==> src/rtl/svfloat_unpacker.sv <==
// svfloat_unpacker: two-stage valid/ready pipeline splitting a packed float into class flags, sign, unbiased exponent and explicit-hidden-bit mantissa.
// Ports: clk, rst (async, active high); in_valid/in_ready/in_data = packed float input;
// out_valid/out_ready = output handshake; is_inf/is_nan/is_zero = one-hot class flags (all 0 for finite non-zero);
// d_sign = sign; d_exp = signed unbiased exponent (ewidth bits); d_man = mantissa with hidden bit (man_width+1 bits).
package svfloat;
  typedef struct packed {
    logic        sign;
    logic [7:0]  exponent;
    logic [22:0] mantissa;
  } float32;
endpackage

module svfloat_unpacker #(
  parameter type float = svfloat::float32,
  parameter int ewidth = 10,
  parameter bit norm_subnormal = 1'b1,
  localparam float fz = '0,
  localparam int exp_width = $bits(fz.exponent),
  localparam int man_width = $bits(fz.mantissa)
) (
  input  logic                 clk,
  input  logic                 rst,
  input  logic                 in_valid,
  output logic                 in_ready,
  input  logic [$bits(float)-1:0] in_data,
  output logic                 out_valid,
  input  logic                 out_ready,
  output logic                 is_inf,
  output logic                 is_nan,
  output logic                 is_zero,
  output logic                 d_sign,
  output logic [ewidth-1:0]    d_exp,
  output logic [man_width:0]   d_man
);
  localparam int exp_bias = 2 ** (exp_width - 1) - 1;
  localparam int min_texp = 1 - exp_bias;

  if (ewidth < exp_width + 2) begin : g_ewidth_check
    $error("svfloat_unpacker: ewidth must be at least exp_width+2");
  end

  typedef enum logic [2:0] {C_NORM, C_SUB, C_ZERO, C_INF, C_NAN} cls_t;

  float                 f;
  cls_t                 cls_in, s1_cls;
  logic                 s1_valid, s1_sign, s1_adv, s2_adv;
  logic [exp_width-1:0] s1_e;
  logic [man_width-1:0] s1_m;
  logic [ewidth-1:0]    n_exp, norm_exp, sub_exp;
  logic [man_width:0]   n_man, sub_man;
  int                   sh;

  assign f = in_data;
  assign s2_adv = !out_valid || out_ready;
  assign s1_adv = !s1_valid || s2_adv;
  assign in_ready = s1_adv;

  // An all-ones exponent field is exp_max.
  always_comb
    cls_in = (f.exponent == '1) ? ((f.mantissa != '0) ? C_NAN : C_INF) :
             (f.exponent == '0) ? ((f.mantissa != '0) ? C_SUB : C_ZERO) : C_NORM;

  // Ascending scan: the highest set bit is seen last, leaving the smallest shift that sets the hidden bit.
  always_comb begin
    sh = 0;
    for (int i = 0; i < man_width; i++)
      if (s1_m[i]) sh = man_width - i;
    sub_man = {1'b0, s1_m} << sh;
    sub_exp = ewidth'(min_texp - sh);
    norm_exp = ewidth'(int'(s1_e) - exp_bias);
    n_exp = (s1_cls == C_NORM) ? norm_exp :
            (s1_cls == C_SUB) ? (norm_subnormal ? sub_exp : ewidth'(min_texp)) : '0;
    n_man = (s1_cls == C_NORM) ? {1'b1, s1_m} :
            (s1_cls == C_SUB && norm_subnormal) ? sub_man : {1'b0, s1_m};
  end

  always_ff @(posedge clk or posedge rst) begin
    if (rst) begin
      s1_valid <= 1'b0;
      s1_sign  <= 1'b0;
      s1_e     <= '0;
      s1_m     <= '0;
      s1_cls   <= C_ZERO;
    end else begin
      if (s1_adv) s1_valid <= in_valid;
      if (in_valid && s1_adv) begin
        s1_sign <= f.sign;
        s1_e    <= f.exponent;
        s1_m    <= f.mantissa;
        s1_cls  <= cls_in;
      end
    end
  end

  always_ff @(posedge clk or posedge rst) begin
    if (rst) begin
      out_valid <= 1'b0;
      is_inf    <= 1'b0;
      is_nan    <= 1'b0;
      is_zero   <= 1'b0;
      d_sign    <= 1'b0;
      d_exp     <= '0;
      d_man     <= '0;
    end else begin
      if (s2_adv) out_valid <= s1_valid;
      if (s2_adv && s1_valid) begin
        is_inf  <= s1_cls == C_INF;
        is_nan  <= s1_cls == C_NAN;
        is_zero <= s1_cls == C_ZERO;
        d_sign  <= s1_sign;
        d_exp   <= n_exp;
        d_man   <= n_man;
      end
    end
  end
endmodule

==> config.mk <==
export PLATFORM = asap7
export DESIGN_NAME = svfloat_unpacker
export DESIGN_NICKNAME = d
export VERILOG_FILES = /design/src/rtl/svfloat_unpacker.sv
export SDC_FILE = /design/constraint.sdc
export NUM_CORES = 1
export LEC_CHECK = 0
export BUFFER_PORTS_ARGS = -buffer_cell BUFx2_ASAP7_75t_R
export CAP_MARGIN = 20
export CORE_ASPECT_RATIO = 0.9
export CORE_UTILIZATION = 51
export CORNER = BC
export CTS_BUF_LIST = BUFx16f_ASAP7_75t_R
export DETAILED_ROUTE_END_ITERATION = 12
export GPL_ROUTABILITY_DRIVEN = 0
export PLACE_DENSITY = 0.72
export SETUP_SLACK_MARGIN = 10.0
export SKIP_LAST_GASP = 1
export SLEW_MARGIN = 20
export SYNTH_ARGS = -nofsm -noshare
export SYNTH_HDL_FRONTEND = slang
export SYNTH_SLANG_ARGS = --single-unit
==> constraint.sdc <==
# times in ps, capacitances in fF
create_clock -name clk -period 501 [get_ports clk]
set_input_delay 25.05 -clock clk [delete_from_list [all_inputs] [get_ports clk]]
set_output_delay 25.05 -clock clk [all_outputs]
set_load 3 [all_outputs]
* Word level (Yosys, flattened, before mapping)
Index checks and enable logic that the tools add are counted.
** Cells by class
- Shift operators :: 1
- Add/sub/neg operators :: 2
- Equality and inequality tests :: 5
- Reduce and logical (&&, ||, !) cells :: 9
- Multiplexer cells :: 31
** Operators with widths (number)
- 2-to-1 mux 32 bit :: 22
- 2-to-1 mux 24 bit :: 2
- left shift 23 x 32 -> 24 bit :: 1
- nonzero test 23 bit :: 1
- 2-to-1 mux 10 bit :: 2
- subtractor 8 x 10 -> 10 bit, first input constant :: 1
- subtractor 8 x 7 -> 9 bit, second input constant :: 1
- equality test 8 bit, second input constant :: 1
- zero test 8 bit :: 1
- equality test 3 x 2 -> 1 bit, second input constant :: 2
- 2-to-1 mux 3 bit :: 2
- 2-to-1 mux 5 bit :: 1
- 2-to-1 mux 2 bit :: 2
- equality test 3 x 1 -> 1 bit, second input constant :: 1
- equality test 3 bit, second input constant :: 1
- zero test 3 bit :: 1
- logical AND 1 bit :: 2
- zero test 1 bit :: 2
- logical OR 1 bit :: 2
** Word-level totals
- Input bits :: 36
- Bits in registers :: 75
- Output and inout port bits :: 40
- Word-level logic and storage cells :: 60

* Longest topological paths before layout
Gate-level depths: netlist of the first run.
- Depth in word-level cells :: 26
- Depth in mapped cells :: 13
- Gate-level depth less buffers :: 10

* Worst setup path after synthesis of the first run
Ideal clock, no wire load.
- Path kind :: flip-flop to flip-flop
- Start :: reg s1_m[20]
- End :: reg d_man[20]
- Setup slack :: 208.5 ps
- Data arrival time :: 277.1 ps
- Required time :: 485.6 ps
- Buffers on the path :: 2
- Library setup time :: 15.4 ps
- Clock period less this slack :: 292.5 ps
- Cell stages (with the launch flop) :: 13
- Cell sequence :: DFFASRHQNx1 BUFx6f AND4x1 AND3x4 OAI21x1 BUFx6f AND3x1 AO21x2 OA211x2 AO21x1 OA211x2 OA211x2 OAI22x1
** On the way
- Cells in the longest elaborated chain, start to end :: 6
** RTL lines
- from (decl) :: RTL line 48 : logic [man_width-1:0] s1_m;
- from (signal assigned) :: RTL line 89 : s1_m <= f.mantissa;
- 2-to-1 mux 32 bit (3 in a row) :: RTL line 67 : if (s1_m[i]) sh = man_width - i;
- left shift 23 x 32 -> 24 bit :: RTL line 68 : sub_man = {1'b0, s1_m} << sh;
- 2-to-1 mux 24 bit :: RTL line 74 : (s1_cls == C_SUB && norm_subnormal) ? sub_man : {1'b0, s1_m};
- 2-to-1 mux 24 bit (*) :: RTL line 73 : n_man = (s1_cls == C_NORM) ? {1'b1, s1_m} :
- to (signal assigned) :: RTL line 112 : d_man <= n_man;
- to (decl) :: RTL line 33 : output logic [man_width:0] d_man
Every way passes the cells marked *; elsewhere a longest branch is shown, timed or not.
A chain may end at the register's enable or synchronous reset.

* Worst setup path in the final report of the first run
- Start :: reg s1_m[16]
- End :: reg d_man[14]
** On the way
- Cells in the longest elaborated chain, start to end :: 10
** RTL lines (RTL line)
- 2-to-1 mux 32 bit (7 in a row) :: 67
- left shift 23 x 32 -> 24 bit (*) :: 68
- 2-to-1 mux 24 bit (*) :: 74
- 2-to-1 mux 24 bit (*) :: 73
Marks and branches as above.

==> impl_metrics.csv, run 1 <==
group,metric,value,unit
yosys,synth_area_leaders,"DFFASRHQNx1, OA21x2, OA211x2",
yosys,async_flop_share,100,%
clock_tree,cts_buffers,9,
yosys,synth_warnings,1,
timing,finalSetupViolations,0,
yosys,netlist.area_leader.share,35.6,%
yosys,syn_avg_cell_area,0.129,um2
power,power,918,uW
yosys,ys_types,37,
timing,drv_slew,0,
layout,fillers,838,
timing,rsz0062_at_grt,"no",
floorplan,ioPinCount,76,
critical_path,critPathCaptureType,"flop",
critical_path,startpoint,"s1_m[16]",
power,power_frac_comb,37.5,%
layout,layout.nets,770,
yosys,yosys.area.top_type,"DFFASRHQNx1",
route,drc,0,
critical_path,cp_max_fo,20,
clock_tree,cts_tree,"done",
timing,fin_crit_sh,73.0,%
hold_path,whs_path_depth,2,
global_routing,grt_pass1_wl,2920,um
critical_path,r2r_cells,10,
route,drtIter0Drc,240,
clock_tree,cts_sinks,74,
route,vias,6436,
layout,insertedDiodeCount,0,
critical_path,reg2reg_slack,136,ps
yosys,synth_ff_type,"DFFASRHQNx1",
clock_tree,htree_levels,3,
hold_path,min_from,"in_data[16]",
route,dr.pass1.iters,4,
critical_path,startpoint_type,"flop",
floorplan,core-area,152,um2
timing,finalSetupTns,0,ps
floorplan,die_w,15.1,um
timing,final.min_clock_period,365,ps
layout,areaGrowthSynthToFinish,14.7,%
critical_path,arrival,392,ps
yosys,ys_ff_latch,74,
power,p_int,581,uW
global_routing,grt_max_degree,45,
power,power_density,10200,nW/um2
route,wl_per_cell,2.29,um
flow_run,cap_violations,0,
timing,slew_headroom,46.8,%
floorplan,die_h,13.8,um
layout,drive_gt1_share,35.0,%
power,clockPowerShare,30.0,%
critical_path,crit_type,"reg2reg",
power,switching_share,36.7,%
layout,seqCellArea,28.1,um2
route,via_per_inst,7.80,
power,p_leak,0.0486,uW
clock_tree,cts_setup_buffers,0,
route,ant_nets,0,
placed_design,portBuffers,75,
yosys,netlist_instances,611,
global_routing,gr-total-overflow,0,
floorplan,placementRows,43,
status,status,"complete, no violations",
clock_tree,cts_resized,0,
timing,hold_viol_final,0,
layout,multi_input_area,43.8,um2
hold_path,min_to,"s1_m[16]",
global_routing,grtUsageTotal,10.9,%
placed_design,dp_hpwl,1450,um
timing,fmax,2.74,GHz
yosys,syn_area,78.8,um2
timing,worst_slew_pin_slew,170,ps
critical_path,crit-reg2reg-launch,"s1_m[16]",
clock_tree,clk_pin_slew,10,ps
critical_path,required,527,ps
hold_path,hold_class,"in2reg",
floorplan,dieArea,208,um2
clock_tree,clock_path_buffers,2,
power,p_sw,337,uW
clock_tree,clockRootBuffer,"BUFx16f",
global_routing,grt_pass1_vias,5546,
power,power_frac_seq,32.5,%
yosys,seq_area_frac_synth,35.6,%
clock_tree,insertion_delay,40,ps
power,vdd_drop_max,2.89,mV
timing,final.setup_skew,5.15,ps
floorplan,start_util,52.0,%
critical_path,r2r-end,"d_man[14]",
route,drt-total-wl,1890,um
[worst max-delay path, cell delays in order, from the launching register on]
cell and delay (ps):
DFFASRHQNx1 63, AND4x1 36, AND3x4 23, OAI21x1 35, NAND2x1 69, AND2x2 27, AO221x1 19, AND3x1 20
AO21x1 19, OA211x2 23, AOI221x1 10
[timing repair]
| item | CTS | global route |
|---|---|---|
| hold buffers | 13 | 0 |
| hold endpoints to repair | 13 | 0 |
| setup endpoints to repair | 0 | 0 |
[metrics by stage]
| step | area [um2] | cells | setup WS (ps) | hold WS [ps] | util [%] |
|---|---|---|---|---|---|
| 3_5_place_dp | 86.1 | 796 | 147 | 36.0 | 56.7 |
| 4_1_cts | 90.4 | 825 | 142 | 0.0856 | 59.6 |
| 3_3_place_gp | 86.1 | 796 | 152 | 35.7 | 56.7 |
| 6_report | 90.4 | 825 | 136 | 1.90 | 59.6 |
| 5_1_grt | 90.4 | 825 | 128 | 0.0545 | 59.6 |
| 2_1_floorplan | 82.0 | 684 | 208 | 20.7 | - |
[power groups by stage]
stage                     Combinational (uW)  Sequential (uW)  Clock [uW]
after floorplan                          308              278           0
after global placement                   338              300           0
after detailed placement                 340              301           0
after CTS                                343              298         278
after global routing                     358              301         285
final                                    344              298         275
[placed cells by master, fill, tap and decap left out, types with 23 or more instances in the layout]
cell type	synthesis	final
OA211x2	40	40
INVx1	62	61
AND3x1	32	32
OR3x1	40	40
TIEHIx1	1	74
OA21x2	64	64
AO21x1	48	48
AND2x2	23	23
DFFASRHQNx1	74	74
NAND2x1	51	51
BUFx2	39	88
AOI21x1	26	26
[area by class of cell]
class                      count  share of cell area [%]
inverter                      62                    3.01
tap                           86                    2.77
tie                           74                    3.58
sequential                    74                    31.0
timing repair buffer          90                    7.35
clock inverter                 7                   0.613
multi-input combinational    423                    48.5
clock buffer                   9                    3.19
[flip-flops by register name, summed over array words and instances, names as in the netlist]
name / count
s1_sign: 1
out_valid: 1
is_zero: 1
s1_cls: 3
is_inf: 1
d_sign: 1
s1_valid: 1
s1_e: 8
d_exp: 9
d_man: 24
is_nan: 1
s1_m: 23
[routing by layer]
metal  wire length [um]  up-vias  part of all wire (%)  track usage [%]
M3                  865      559                    46             19.8
M7                    0        -                     0                0
M2                  708     3491                    37             27.9
M4                  276       54                    15             4.00
M6                    0        0                     0                0
M5                   39        0                   2.1             2.25
M1                    -     2332                     -                -
[how the worst max path moves through the flow]
stage | to | slack (ps) | cells after the start
2_1_floorplan | d_man[20] | 208 | 12
3_3_place_gp | d_man[20] | 152 | 10
3_5_place_dp | d_man[20] | 147 | 10
4_1_cts | d_man[20] | 142 | 10
5_1_grt | d_man[14] | 128 | 10
6_report | d_man[14] | 136 | 10
[kinds of logic (layout without fill, tap and decap cells)]
family | Yosys count | in the layout | synth area share, %
xor+xnor | 8 | 8 | 1.63
simple gates | 192 | 192 | 22.1
other cells | 1 | 74 | 0.0555
compound gates | 223 | 223 | 31.8
flops | 74 | 74 | 35.6
buf+inv | 113 | 168 | 8.78
[Yosys cell counts, types with 7 or more instances]
library cell / count
AND2x2: 23
AND3x1: 32
AND4x1: 9
AO21x1: 48
AO221x1: 9
AOI21x1: 26
AOI221x1: 8
BUFx2: 39
DFFASRHQNx1: 74
INVx1: 62
NAND2x1: 51
NOR2x1: 8
OA211x2: 40
OA21x2: 64
OAI21x1: 13
OR2x2: 13
OR3x1: 40
OR4x1: 8
XNOR2x2: 7
No activity file was read; power rests on OpenSTA's default activity.
==> run 2: changes to the inputs <==
--- a/config.mk
+++ b/config.mk
@@ -13,7 +13,7 @@
 export CTS_BUF_LIST = BUFx16f_ASAP7_75t_R
 export DETAILED_ROUTE_END_ITERATION = 12
 export GPL_ROUTABILITY_DRIVEN = 0
-export PLACE_DENSITY = 0.72
+export PLACE_DENSITY = 0.75
 export SETUP_SLACK_MARGIN = 10.0
 export SKIP_LAST_GASP = 1
 export SLEW_MARGIN = 20
==> constraint.sdc (replaced) <==
# times in ps, capacitances in fF
create_clock -name clk -period 300 [get_ports clk]
set_input_delay 15 -clock clk [delete_from_list [all_inputs] [get_ports clk]]
set_output_delay 15 -clock clk [all_outputs]
set_load 3 [all_outputs]
==> run 2 against run 1 <==
  * Sequential power is 59% higher
  * Wire length grew 3.5%
  * Setup slack lost 130 ps
  * Global-route usage up 0.41 points
  * Combinational power up 96%
  * Largest power group unchanged
  * Highest routed layer unchanged
==> impl_metrics.csv, run 2 (synthesis gave the netlist of run 1 again) <==
group,metric,value,unit
timing,finalSetupTns,0,ps
route,drtIter0Drc,256,
timing,worst_slew_pin_slew,151,ps
clock_tree,cts_sinks,74,
layout,layout_commonest_cell,"BUFx2",
layout,seqCellArea,28.1,um2
critical_path,required,321,ps
power,power_density,16300,nW/um2
critical_path,crit-reg2reg-launch,"s1_m[1]",
hold_path,min_from,"in_data[31]",
status,status,"complete, no violations",
critical_path,startpoint_type,"flop",
floorplan,core-area,152,um2
power,vdd_drop_max,4.81,mV
timing,hold_viol_final,0,
global_routing,grt_pass1_wl,3070,um
global_routing,grt_pass1_vias,6002,
layout,areaGrowthSynthToFinish,24.4,%
clock_tree,clock_path_buffers,2,
timing,final.setup_skew,3.54,ps
clock_tree,clockRootBuffer,"BUFx16f",
floorplan,start_util,52.0,%
layout,drive_gt1_share,41.9,%
layout,largest_register_ffs,24,
layout,multi_input_area,43.9,um2
critical_path,critPathCaptureType,"flop",
power,power,1600,uW
hold_path,whs_path_depth,3,
global_routing,grtUsageTotal,11.3,%
clock_tree,cts_buffers,9,
layout,fillers,818,
route,ant_nets,0,
critical_path,cp_max_fo,5,
flow_run,cap_violations,0,
floorplan,die_h,13.8,um
clock_tree,clk_pin_slew,9,ps
timing,fmax,3.42,GHz
timing,drv_slew,0,
critical_path,r2r-end,"d_man[20]",
layout,top_register,"d_man",
critical_path,crit_type,"reg2reg",
critical_path,r2r_cells,10,
route,drt-total-wl,1960,um
floorplan,ioPinCount,76,
placed_design,portBuffers,75,
route,drc,0,
floorplan,placementRows,43,
floorplan,dieArea,208,um2
hold_path,hold_class,"in2reg",
global_routing,gr-total-overflow,0,
layout,insertedDiodeCount,0,
timing,rsz0062_at_grt,"yes",
layout,mostFrequentLayoutCells,"BUFx2, DFFASRHQNx1, TIEHIx1",
placed_design,dp_hpwl,1470,um
clock_tree,insertion_delay,38,ps
floorplan,die_w,15.1,um
critical_path,reg2reg_slack,7,ps
clock_tree,cts_tree,"done",
route,wl_per_cell,2.15,um
timing,fin_crit_sh,97.6,%
timing,finalSetupViolations,0,
clock_tree,htree_levels,3,
route,dr.pass1.iters,4,
power,p_leak,0.0553,uW
hold_path,min_to,"s1_sign",
layout,layout.nets,855,
global_routing,grt_max_degree,53,
timing,slew_headroom,53.0,%
timing,final.min_clock_period,293,ps
route,via_per_inst,7.39,
critical_path,arrival,314,ps
route,vias,6726,
layout,largest_registers,"d_man: 24 flops, s1_m: 23 flops, d_exp: 9 flops",
## run 2: cell types whose count changed in the layout (fill, tap and decap cells not counted), sizes merged
| cell | previous run | this run |
|---|---|---|
| BUF | 99 | 184 |
## run 2: metal layers
metal  GRT usage [%]  vias up  routed length, um
M7                 0        -                  0
M6                 0        0                  0
M5              2.45        0                 48
M4              3.37       57                272
M3              21.2      537                920
M2              28.7     3630                715
M1                 -     2502                  -
## run 2: power by group
| group | internal (uW) | total [uW] | leakage (uW) | switching, uW |
|---|---|---|---|---|
| clock network | 281 | 449 | 0.00323 | 168 |
| registers | 413 | 474 | 0.00893 | 60.6 |
| logic | 332 | 675 | 0.0431 | 343 |
| total | 1030 | 1600 | 0.0553 | 571 |
## run 2: area by class of cell
cell class | count | area share (%)
inverter | 62 | 2.78
clock inverter | 7 | 0.475
timing repair buffer | 175 | 14.6
tie | 74 | 3.30
clock buffer | 9 | 2.94
tap | 86 | 2.56
sequential | 74 | 28.6
multi-input combinational | 423 | 44.8
## run 2: worst max-delay path, cell delays in order (launching register included)
cell and delay [ps]:
DFFASRHQNx1 51, AND4x1 31, OA31x2 21, OA21x2 18, NOR3x1 22, OR3x1 28
OA211x2 27, AO21x1 18, OA211x2 22, OA211x2 27, OAI22x1 10
## run 2: stage by stage
step	area, um2	utilization [%]	hold WS (ps)	std cells	worst slack [ps]
floorplan	82.1	-	10.7	684	8.43
global placement	90.2	59.4	26.6	839	10.8
detailed placement	90.2	59.4	26.8	839	6.29
CTS	97.1	64.0	1.20	900	9.34
global route	98.1	64.7	3.02	910	0.0798
finish	98.1	64.7	3.52	910	7.26
## run 2: how the worst max path moves through the flow
stage          startpoint         to  slack (ps)  cells after the start
2_1_floorplan    s1_m[16]  d_man[20]           8                     12
3_3_place_gp     s1_m[15]  d_man[19]          11                     10
3_5_place_dp     s1_m[15]  d_man[19]           6                     10
4_1_cts          s1_m[20]  d_man[20]           9                     11
5_1_grt           s1_m[1]  d_man[20]        0.08                     10
6_report          s1_m[1]  d_man[20]           7                     10
## run 2: repair_timing
item	CTS	global route
resized for setup	1	4
hold endpoints to repair	31	0
endpoints found under the setup margin	11	14
hold buffers	32	0
pin swaps	1	2
setup buffers	12	7
gates cloned	1	3
==> run 3: changes to the inputs <==
--- a/config.mk
+++ b/config.mk
@@ -7,13 +7,17 @@
 export LEC_CHECK = 0
 export BUFFER_PORTS_ARGS = -buffer_cell BUFx2_ASAP7_75t_R
 export CAP_MARGIN = 20
+export CELL_PAD_IN_SITES_DETAIL_PLACEMENT = 1
+export CELL_PAD_IN_SITES_GLOBAL_PLACEMENT = 1
 export CORE_ASPECT_RATIO = 0.9
-export CORE_UTILIZATION = 51
+export CORE_MARGIN = 1.5
+export CORE_UTILIZATION = 42
 export CORNER = BC
 export CTS_BUF_LIST = BUFx16f_ASAP7_75t_R
+export CTS_CLUSTER_DIAMETER = 40
 export DETAILED_ROUTE_END_ITERATION = 12
 export GPL_ROUTABILITY_DRIVEN = 0
-export PLACE_DENSITY = 0.75
+export PLACE_DENSITY = 0.77
 export SETUP_SLACK_MARGIN = 10.0
 export SKIP_LAST_GASP = 1
 export SLEW_MARGIN = 20
==> run 3 against run 2 <==
  * Sequential power is essentially flat
  * Flip-flop and latch count is the same
  * Power grew 2.0%
  * Setup slack gained 1.9 ps
  * Fmax grew 0.66%
  * Wire length grew 17%
  * Sequential share of layout area shrank 0.65 points
  * First-iteration DRC count shrank 30%
  * Critical path type unchanged
==> impl_metrics.csv, run 3 (synthesis gave the netlist of run 1 again) <==
group,metric,value,unit
floorplan,start_util,43.1,%
clock_tree,insertion_delay,39,ps
layout,final_cell_area,100,um2
critical_path,critPathCaptureType,"flop",
timing,slew_headroom,58.0,%
layout,largest_register_ffs,24,
critical_path,r2r_cells,10,
global_routing,grt_pass1_wl,3490,um
global_routing,grt_max_degree,47,
layout,layout_commonest_cell,"BUFx2",
timing,finalSetupTns,0,ps
hold_path,min_to,"s1_sign",
layout,insertedDiodeCount,0,
timing,drv_slew,0,
layout,multi_input_area,44.6,um2
route,vias,6975,
clock_tree,clk_pin_slew,9,ps
floorplan,core-area,183,um2
layout,largest_registers,"d_man: 24 flops, s1_m: 23 flops, d_exp: 9 flops",
critical_path,startpoint_type,"flop",
layout,seqCellArea,28.1,um2
route,drtIter0Drc,180,
clock_tree,htree_levels,3,
route,drc,0,
placed_design,portBuffers,75,
power,vdd_drop_max,4.68,mV
floorplan,dieArea,279,um2
hold_path,min_from,"in_data[31]",
layout,layout.nets,872,
critical_path,reg2reg_slack,9,ps
critical_path,required,321,ps
placed_design,dp_hpwl,1770,um
floorplan,ioPinCount,76,
global_routing,gr-total-overflow,0,
layout,mostFrequentLayoutCells,"BUFx2, DFFASRHQNx1, TIEHIx1",
floorplan,placementRows,47,
clock_tree,cts_sinks,74,
floorplan,die_w,17.4,um
global_routing,grtUsageTotal,9.71,%
global_routing,grt_pass1_vias,6306,
layout,top_register,"d_man",
critical_path,crit_type,"reg2reg",
route,dr.pass1.iters,4,
power,power,1630,uW
clock_tree,cts_buffers,9,
clock_tree,clockRootBuffer,"BUFx16f",
route,via_per_inst,7.46,
timing,rsz0062_at_grt,"yes",
layout,drive_gt1_share,43.4,%
critical_path,cpMostUsedCell,"OA211x2",
timing,fin_crit_sh,96.9,%
critical_path,crit_chain,"AND4x1 > OA31x2 > OA21x2 > NOR3x2 > OR3x1 > OA211x2 > AO21x1 > OA211x2 > OA211x2 > OAI22x1",
timing,worst_slew_pin_slew,134,ps
hold_path,whs_path_depth,3,
timing,fmax,3.44,GHz
route,drt-total-wl,2300,um
clock_tree,cts_tree,"done",
status,status,"complete, no violations",
clock_tree,clock_path_buffers,2,
route,ant_nets,0,
layout,fillers,1351,
power,p_leak,0.0576,uW
floorplan,die_h,16.0,um
critical_path,cp_slowest_cell,"DFFASRHQNx1",
timing,finalSetupViolations,0,
timing,final.min_clock_period,291,ps
critical_path,cp_max_fo,5,
placed_design,dpl_cell_area,91.0,um2
critical_path,crit-reg2reg-launch,"s1_m[3]",
timing,final.setup_skew,4.02,ps
hold_path,hold_class,"in2reg",
power,power_density,16200,nW/um2
critical_path,r2r-end,"d_man[20]",
timing,hold_viol_final,0,
critical_path,arrival,312,ps
flow_run,cap_violations,0,
route,wl_per_cell,2.46,um
critical_path,critPathMaxStageDelay,53,ps
layout,areaGrowthSynthToFinish,27.3,%
-- run 3: changes by cell type in the layout (fill, tap and decap cells not counted), moves of 2 or more --
| cell | before | now |
|---|---|---|
| BUFx3 | 53 | 67 |
| INVx2 | 3 | 5 |
| INVx3 | 3 | 1 |
| AND2x4 | 0 | 3 |
| AND2x2 | 22 | 20 |
-- run 3: area by class of cell --
type | instances | area share (%)
clock inverters | 7 | 0.465
well taps | 94 | 2.73
repair buffers | 190 | 15.7
clock buffers | 9 | 2.88
flip-flops and latches | 74 | 27.9
multi-input cells | 425 | 44.4
tie cells | 74 | 3.22
inverters | 62 | 2.73
-- run 3: worst max-delay path by stage --
stage,start,end,slack (ps),depth (start not counted)
floorplan,s1_m[16],d_man[20],8,12
global placement,s1_m[4],d_man[22],7,10
detailed placement,s1_m[0],d_man[22],5,10
CTS,s1_m[15],d_man[20],9,11
global route,s1_m[2],d_man[19],3,11
finish,s1_m[3],d_man[20],9,10
-- run 3: per-stage QoR --
stage               hold slack, ps  setup slack, ps  util [%]  cells
floorplan                     10.7             8.43         -    684
global placement              26.4             7.11      49.7    855
detailed placement            26.7             4.59      49.7    855
CTS                          0.578             9.26      53.4    912
global route                  1.62             2.55      54.9    935
finish                        3.40             9.17      54.9    935
-- run 3: report_power, final --
| group | leakage (uW) | total [uW] | switching, uW | internal (uW) |
|---|---|---|---|---|
| Clock | 0.00323 | 452 | 171 | 281 |
| Combinational | 0.0454 | 706 | 359 | 347 |
| Sequential | 0.00893 | 473 | 59.7 | 413 |
| Total | 0.0576 | 1630 | 590 | 1040 |
-- run 3: repair_timing --
action,4_1_cts,5_1_grt
pin swaps,2,17
gates cloned,2,2
setup endpoints to repair,14,20
gates resized for setup,3,13
hold buffers,33,0
endpoints found under the hold margin,58,0
setup buffers,6,21
-- run 3: metal layers --
layer | track usage, % | up-vias | wire length [um]
M2 | 23.0 | 3912 | 861
M3 | 19.2 | 478 | 1120
M4 | 3.43 | 46 | 280
M1 | - | 2539 | -
M5 | 1.48 | 0 | 34
M6 | 0 | 0 | 0
M7 | 0 | - | 0
-- run 3: critical path, delay by kind of cell (launching register included) --
family,cells,cell delay (ps)
DFF,1,53
AOI/OAI and AO/OA,7,145
and+or+nand+nor,3,74
